===== config.mk =====
export PLATFORM = asap7
export DESIGN_NAME = icache_refill_ctrl
export DESIGN_NICKNAME = d
export VERILOG_FILES = /design/src/rtl/icache_refill_ctrl.sv
export SDC_FILE = /design/constraint.sdc
export NUM_CORES = 1
export LEC_CHECK = 0
export ABC_AREA = 1
export BUFFER_PORTS_ARGS = -buffer_cell BUFx2_ASAP7_75t_R
export CORE_MARGIN = 1.2
export CORE_UTILIZATION = 54
export CORNER = TC
export CTS_BUF_LIST = BUFx4_ASAP7_75t_R BUFx8_ASAP7_75t_R
export DETAILED_ROUTE_END_ITERATION = 10
export HOLD_SLACK_MARGIN = 6.0
export PLACE_DENSITY = 0.84
export SYNTH_ARGS = -nofsm -noshare
export SYNTH_HDL_FRONTEND = slang
export SYNTH_SLANG_ARGS = --single-unit

===== constraint.sdc =====
# times in ps, capacitances in fF
create_clock -name clk -period 311 [get_ports clk]
set_clock_uncertainty 20 [all_clocks]
set_input_delay 93.3 -clock clk [delete_from_list [all_inputs] [get_ports clk]]
set_output_delay 93.3 -clock clk [all_outputs]
set_load 2 [all_outputs]

===== src/rtl/icache_refill_ctrl.sv =====
// L1 instruction-cache refill controller: one block-aligned read, beat assembly, single-cycle fill write.
// Optional refill timeout in FILL is enabled by defining ICACHE_REFILL_TIMEOUT_EN.
module icache_refill_ctrl #(
  parameter int unsigned ADDR_W         = 32,
  parameter int unsigned BLOCK_W        = 256,
  parameter int unsigned BEAT_W         = 64,
  parameter int unsigned TIMEOUT_CYCLES = 64
) (
  input  logic               clk,
  input  logic               reset,
  input  logic               flush_i,
  input  logic               miss_i,
  input  logic [ADDR_W-1:0]  missAddr_i,
  output logic               memReqValid_o,
  output logic [ADDR_W-1:0]  memReqAddr_o,
  input  logic               memReqReady_i,
  input  logic               memRespValid_i,
  input  logic [BEAT_W-1:0]  memRespData_i,
  output logic               wrEnable_o,
  output logic [ADDR_W-1:0]  wrAddr_o,
  output logic [BLOCK_W-1:0] instBlock_o,
  output logic               busy_o,
  output logic               timeout_o
);

  localparam int unsigned NUM_BEATS = BLOCK_W / BEAT_W;
  localparam int unsigned CNT_W     = (NUM_BEATS > 1) ? $clog2(NUM_BEATS) : 1;
  localparam int unsigned OFF       = $clog2(BLOCK_W / 8);

  typedef enum logic [2:0] {IDLE, REQ, FILL, WRITE, DONE} state_t;

  state_t             state, stateNext;
  logic [ADDR_W-1:0]  addrReg, alignedAddr, wrAddrReg;
  logic [BLOCK_W-1:0] fillBuf, fillMerged, blockReg;
  logic [CNT_W-1:0]   beatCnt;
  logic               discard;
  logic               beatAccept, lastBeat, dropBlock, timeoutHit;
  int unsigned        beatBase;

  assign beatAccept = (state == FILL) && memRespValid_i;
  assign lastBeat   = beatAccept && (beatCnt == CNT_W'(NUM_BEATS - 1));
  // A flush arriving on the final beat must still suppress the write.
  assign dropBlock  = discard | flush_i;

  always_comb begin
    alignedAddr          = missAddr_i;
    alignedAddr[OFF-1:0] = '0;
  end

  always_comb begin
    beatBase   = beatCnt * BEAT_W;
    fillMerged = fillBuf;
    fillMerged[beatBase +: BEAT_W] = memRespData_i;
  end

`ifdef ICACHE_REFILL_TIMEOUT_EN
  localparam int unsigned TO_W = $clog2(TIMEOUT_CYCLES + 1);
  logic [TO_W-1:0] idleCnt;

  always_ff @(posedge clk) begin
    if (reset || state != FILL || beatAccept) idleCnt <= '0;
    else                                      idleCnt <= idleCnt + 1'b1;
  end

  assign timeoutHit = (state == FILL) && !memRespValid_i &&
                      (idleCnt == TO_W'(TIMEOUT_CYCLES - 1));
  assign timeout_o  = timeoutHit;
`else
  assign timeoutHit = 1'b0;
  assign timeout_o  = 1'b0 && (TIMEOUT_CYCLES != 0);
`endif

  always_ff @(posedge clk) begin
    if (reset) state <= IDLE;
    else       state <= stateNext;
  end

  always_comb begin
    stateNext = state;
    case (state)
      IDLE:  if (miss_i) stateNext = REQ;
      REQ:   if (memReqReady_i) stateNext = FILL;
      FILL: begin
        if (timeoutHit)    stateNext = IDLE;
        else if (lastBeat) stateNext = dropBlock ? IDLE : WRITE;
      end
      WRITE: stateNext = DONE;
      DONE:  stateNext = IDLE;
      default: stateNext = IDLE;
    endcase
  end

  always_ff @(posedge clk) begin
    if (reset) begin
      addrReg   <= '0;
      wrAddrReg <= '0;
      fillBuf   <= '0;
      blockReg  <= '0;
      beatCnt   <= '0;
      discard   <= 1'b0;
    end else begin
      if (state == IDLE && miss_i) begin
        addrReg <= alignedAddr;
        discard <= 1'b0;
      end
      if ((state == REQ || state == FILL) && flush_i) discard <= 1'b1;
      if (state == REQ && memReqReady_i) beatCnt <= '0;
      if (beatAccept) begin
        fillBuf <= fillMerged;
        beatCnt <= lastBeat ? '0 : beatCnt + 1'b1;
      end
      if (lastBeat && !dropBlock) begin
        blockReg  <= fillMerged;
        wrAddrReg <= addrReg;
      end
    end
  end

  assign memReqValid_o = (state == REQ);
  assign memReqAddr_o  = (state == REQ) ? addrReg : '0;
  assign wrEnable_o    = (state == WRITE);
  assign wrAddr_o      = wrAddrReg;
  assign instBlock_o   = blockReg;
  assign busy_o        = (state != IDLE);

endmodule


# ---- Word-level counts from Yosys, hierarchy flattened
# Cells that the tools add are included.
# Widths: inputs -> output; s select.
dict set report word_totals {
  inputBits 102
  register_bits 572
  output_inout_bits 324
  elab_cells 44
}
dict set report op_classes {
  n_reduce_logical 13
  eq_ne 7
  mux 12
  n_shift 2
  addsub 2
  n_bitwise 1
}
# cell count
set op_table {}
lappend op_table {{$bwmux 256} 1}
lappend op_table {{$shift 64x34->256 const A} 1}
lappend op_table {{$shiftx 64x34->256} 1}
lappend op_table {{$neg 8->34} 1}
lappend op_table {{$mux 32} 1}
lappend op_table {{$pmux 3 s4} 1}
lappend op_table {{$mux 3} 3}
lappend op_table {{$mux 2} 4}
lappend op_table {{$eq 3x2->1 const B} 2}
lappend op_table {{$logic_and 1x1->1} 6}
lappend op_table {{$ne 2x2->1 const B} 2}
lappend op_table {{$reduce_bool 2->1} 2}
lappend op_table {{$eq 3x1->1 const B} 1}
lappend op_table {{$logic_not 3->1} 1}
lappend op_table {{$reduce_and 3->1} 1}
lappend op_table {{$reduce_bool 3->1} 1}
lappend op_table {{$add 2x1->2 const B} 1}
lappend op_table {{$eq 2x2->1 const B} 1}
lappend op_table {{$mux 1} 2}
lappend op_table {{$ne 2x1->1 const B} 1}
lappend op_table {{$logic_not 1->1} 1}
lappend op_table {{$logic_or 1x1->1} 1}
lappend op_table {{$or 1x1->1} 1}

# ---- Longest topological paths before layout
dict set report depth {
  ltp_word 5
  ltp_mapped 8
  ltp_nobuf 5
}

# ---- Least setup slack after synthesis
# No wires, ideal clock.
dict set report synth_path {
  path_kind {register to output}
  startpoint {register state[1]}
  endpoint {output port memReqAddr_o[12]}
  t_arrival_ps 220.3
  path_buffers 2
  stages_incl_launch_ff 6
  required_ps 197.7
  slack_ps -22.6
  cell_sequence {DFFHQNx1 > NAND2x1 > NOR2x1 > BUFx2 > BUFx2 > AND2x2}
}
dict set report synth_between {
  elab_chain_len 2
}
# element line
set synth_lines {}
lappend synth_lines {{from (decl)} 32} ;# state_t state, stateNext;
lappend synth_lines {{from (signal assigned)} 75} ;# else state <= stateNext;
lappend synth_lines {{$eq 3x1->1} 120} ;# assign memReqAddr_o = (state == REQ) ? addrReg : '0;
lappend synth_lines {{$mux 32} 120}
lappend synth_lines {{to (decl)} 15} ;# output logic [ADDR_W-1:0] memReqAddr_o,
# Every way passes these cells.

# ---- Final worst setup path
# Ends and elaborated chain as after synthesis.

==> summary.txt <==
Status -> finished with violations
Failing checks -> setup timing
Full die area -> 911 µm²
Hpwl dp -> 6.05 mm
WL M3 -> 4.78 mm
Syn Inst Count -> 3298
Hold_ws -> 21.5 ps
Reg2reg setup slack -> -60 ps
Routed length on M2 -> 3.51 mm
Relative slew slack -> 47.7%
VDD IR max -> 0.00504 V
Pin count of the biggest net entering global routing -> 68
Fin. Hold Viols -> 0
Arrival time at the worst endpoint -> 272 ps
Sequential share of power -> 40.8%
CTS Buffer Depth -> 3
Largest area contributor in the netlist -> DFFHQNx1
Multi-input logic area -> 213 µm²
Clk Tree Root Cell -> BUFx8
Net Sw Power -> 2.24 mW
Netlist cell types -> 22
Yosys top cell area share -> 40.0%
Seq/Total Area, Yosys -> 40.0%
Congestion Overflow GR -> 0
F_max -> 2.60 GHz
Area Growth Syn to Fin -> 20.5%
CTS buffer count -> 70
# IOs -> 426
Pwr Density -> 13700 nW/µm²
Final wirelength -> 9.86 mm
Worst r2r path cells -> 14
Endpoints failing setup -> 566
1st-iter DRT viols -> 583
Final min period -> 385 ps
RSZ-0062 raised after global routing -> true
Crit Path Max Fanout -> 8
Final Core Density -> 65.9%
Final period util -> 124%
Pleak -> 554 nW
Cell row count -> 102
Worst endpoint required time -> 198 ps
Vias in the first global route -> 26426
Vias -> 30122
FF-to-FF End -> instBlock_o[70]
Placed insts -> 3804
Clock latency on the worst-skew pair -> 92 ps
Hold Crit Class -> in2reg
Via density -> 7.38
Pins Over Slew Limit -> 0
Fin nets -> 3879
Clock network fraction of total power -> 27.7%
Internal power -> 4.64 mW
Maxcap violations -> 0
Fraction of layout cells with a size suffix above 1 -> 31.6%
Starting density of the core -> 54.7%
Total track usage -> 11.4%
Final worst slack -> -74.1 ps
Sequential cell area -> 167 µm²
R2r startpoint -> state[2]
Setup CP Type -> reg2out
CTS H-Tree Depth -> 3
TritonCTS clock tree -> built
Total power draw -> 6.88 mW
Critical path destination -> memReqAddr_o[12]
Net Sw Frac -> 32.6%
Core Region -> 763 µm²
Mapped Avg Cell Area -> 0.126 µm²
Flops & latches, synth -> 572
Area contributors post-synth -> DFFHQNx1 40%, OAI21x1 18%, AOI21x1 9.8%
Fillcell total -> 3530
Drt drc -> 0
Antenna Violating Nets Remaining -> 0
Layout Cells excl Fill -> 4080
Routability Congestion -> 0.550
Routed wl M4 -> 1.28 mm
First-pass GRT wire length -> 13.7 mm
CP endpoint kind -> output port
Crit path launch -> state[1]
CTS sink cnt -> 572
Die height -> 30.2 µm
Die X -> 30.2 µm
Gate power share -> 31.5%
Startpoint Class -> flop
Port bufs -> 409
DRT Pass-1 Iters -> 4
Ant diodes -> 0
Synth Cell Area -> 417 µm²
Worst-path clk slew -> 15 ps
Synthesis warning total -> 1
Per-cell routed wire length -> 2.42 µm
Slew of the pin with the lowest slew margin -> 167 ps
[layout by cell type (no fill, tap or decap), types with 2 or more instances in the layout]
cell type | synthesis | final
OAI21x1 | 630 | 630
DFFHQNx1 | 572 | 569
BUFx2 | 196 | 405
INVx1 | 384 | 380
NOR2x1 | 354 | 350
AOI21x1 | 350 | 350
AND2x2 | 314 | 271
AO21x1 | 258 | 256
BUFx8 | 0 | 96
BUFx6f | 5 | 96
BUFx3 | 52 | 73
OA21x2 | 69 | 69
NAND2x1 | 70 | 62
BUFx12f | 0 | 55
AND2x4 | 0 | 43
BUFx4 | 7 | 26
BUFx16f | 0 | 18
TIELOx1 | 1 | 11
BUFx24 | 0 | 10
NAND2x2 | 1 | 9
BUFx10 | 0 | 8
NOR2x2 | 0 | 4
INVx2 | 2 | 4
BUFx4f | 0 | 4
INVx4 | 0 | 3
INVx3 | 0 | 3
AND3x1 | 2 | 2
AO21x2 | 0 | 2
NOR3x1 | 2 | 2
NAND3x1 | 2 | 2
DFFHQNx3 | 0 | 2
INVx11 | 0 | 2
[worst max-delay path, cell delays in order, from the launching register on]
cell	delay, ps
DFFHQNx2	67
NAND2x2	20
NOR2x2	22
BUFx6f	29
AND2x2	21
BUFx3	20
[per-layer routing]
layer | up-vias | GRT usage, % | part of all wire [%]
M1 | 11528 | - | -
M2 | 16224 | 26.6 | 36
M3 | 2020 | 22.7 | 48
M4 | 348 | 4.11 | 13
M5 | 2 | 2.56 | 3.0
M6 | 0 | 0 | 0
M7 | - | 0 | 0
[flip-flops by register name (all words and copies together), names as in the netlist]
| register | count |
|---|---|
| fillBuf | 256 |
| instBlock_o | 256 |
| addrReg | 27 |
| wrAddr_o | 27 |
| state | 3 |
| beatCnt | 2 |
| discard | 1 |
[logic make-up after synthesis]
logic type / share of synthesized area (%)
and+or+nand+nor: 15.9
AOI/OAI and AO/OA: 34.5
other: 0.0105
DFF: 40.0
buffers and inverters: 9.62
[layout make-up]
type | count | share of cell area (%)
Multi-Input combinational cell | 2054 | 42.4
Sequential cell | 572 | 33.2
Timing Repair Buffer | 680 | 15.5
Clock buffer | 111 | 3.56
Inverter | 386 | 3.48
Tap cell | 256 | 1.49
Clock inverter | 8 | 0.131
Tie cell | 11 | 0.0957
Timing Repair inverter | 2 | 0.0754
[power by group through the flow]
stage | Clock [mW] | Sequential (mW) | Combinational [mW]
6_report | 1.90 | 2.81 | 2.17
5_1_grt | 1.98 | 2.82 | 2.25
4_1_cts | 1.90 | 2.81 | 1.91
3_5_place_dp | 0 | 2.88 | 1.82
3_3_place_gp | 0 | 2.87 | 1.81
2_1_floorplan | 0 | 2.86 | 1.56
[worst min-delay path by stage]
stage / slack [ps] / from / endpoint / cells after the start
floorplan: 31 / fillBuf[186] / fillBuf[186] / 1
global placement: 32 / fillBuf[134] / fillBuf[134] / 1
detailed placement: 33 / fillBuf[101] / fillBuf[101] / 1
CTS: 13 / missAddr_i[17] / addrReg[17] / 4
global route: 15 / missAddr_i[8] / addrReg[8] / 4
finish: 22 / missAddr_i[14] / addrReg[14] / 4
[cell usage after synthesis]
master,number
NAND2x2,1
NAND3x2,1
NOR3x2,1
NAND2x1,70
BUFx6f,5
TIELOx1,1
AO21x1,258
NOR2x1,354
NOR3x1,2
BUFx5,25
INVx1,384
OA21x2,69
AOI21x1,350
BUFx4,7
AND3x1,2
OAI21x1,630
BUFx3,52
BUFx2,196
NAND3x1,2
INVx2,2
AND2x2,314
DFFHQNx1,572
[per-stage QoR]
| step | TNS [ps] | setup WS, ps | area (µm²) |
|---|---|---|---|
| 6_report | -17233 | -74.1 | 503 |
| 5_1_grt | -23360 | -87.2 | 503 |
| 4_1_cts | -2644 | -79.7 | 475 |
| 3_5_place_dp | -7808 | -36.3 | 450 |
| 3_3_place_gp | -7454 | -33.1 | 450 |
| 2_1_floorplan | 0 | 3.82 | 418 |
[what timing repair did]
item                                    CTS  global route
resized for setup                        92           245
hold buffers                             27             0
cloned                                    3            66
endpoints found under the setup margin   32           541
setup buffers                             6            57
pin swaps                                 2            27
endpoints found under the hold margin    27             0
Power figures use the tool's default switching activity.
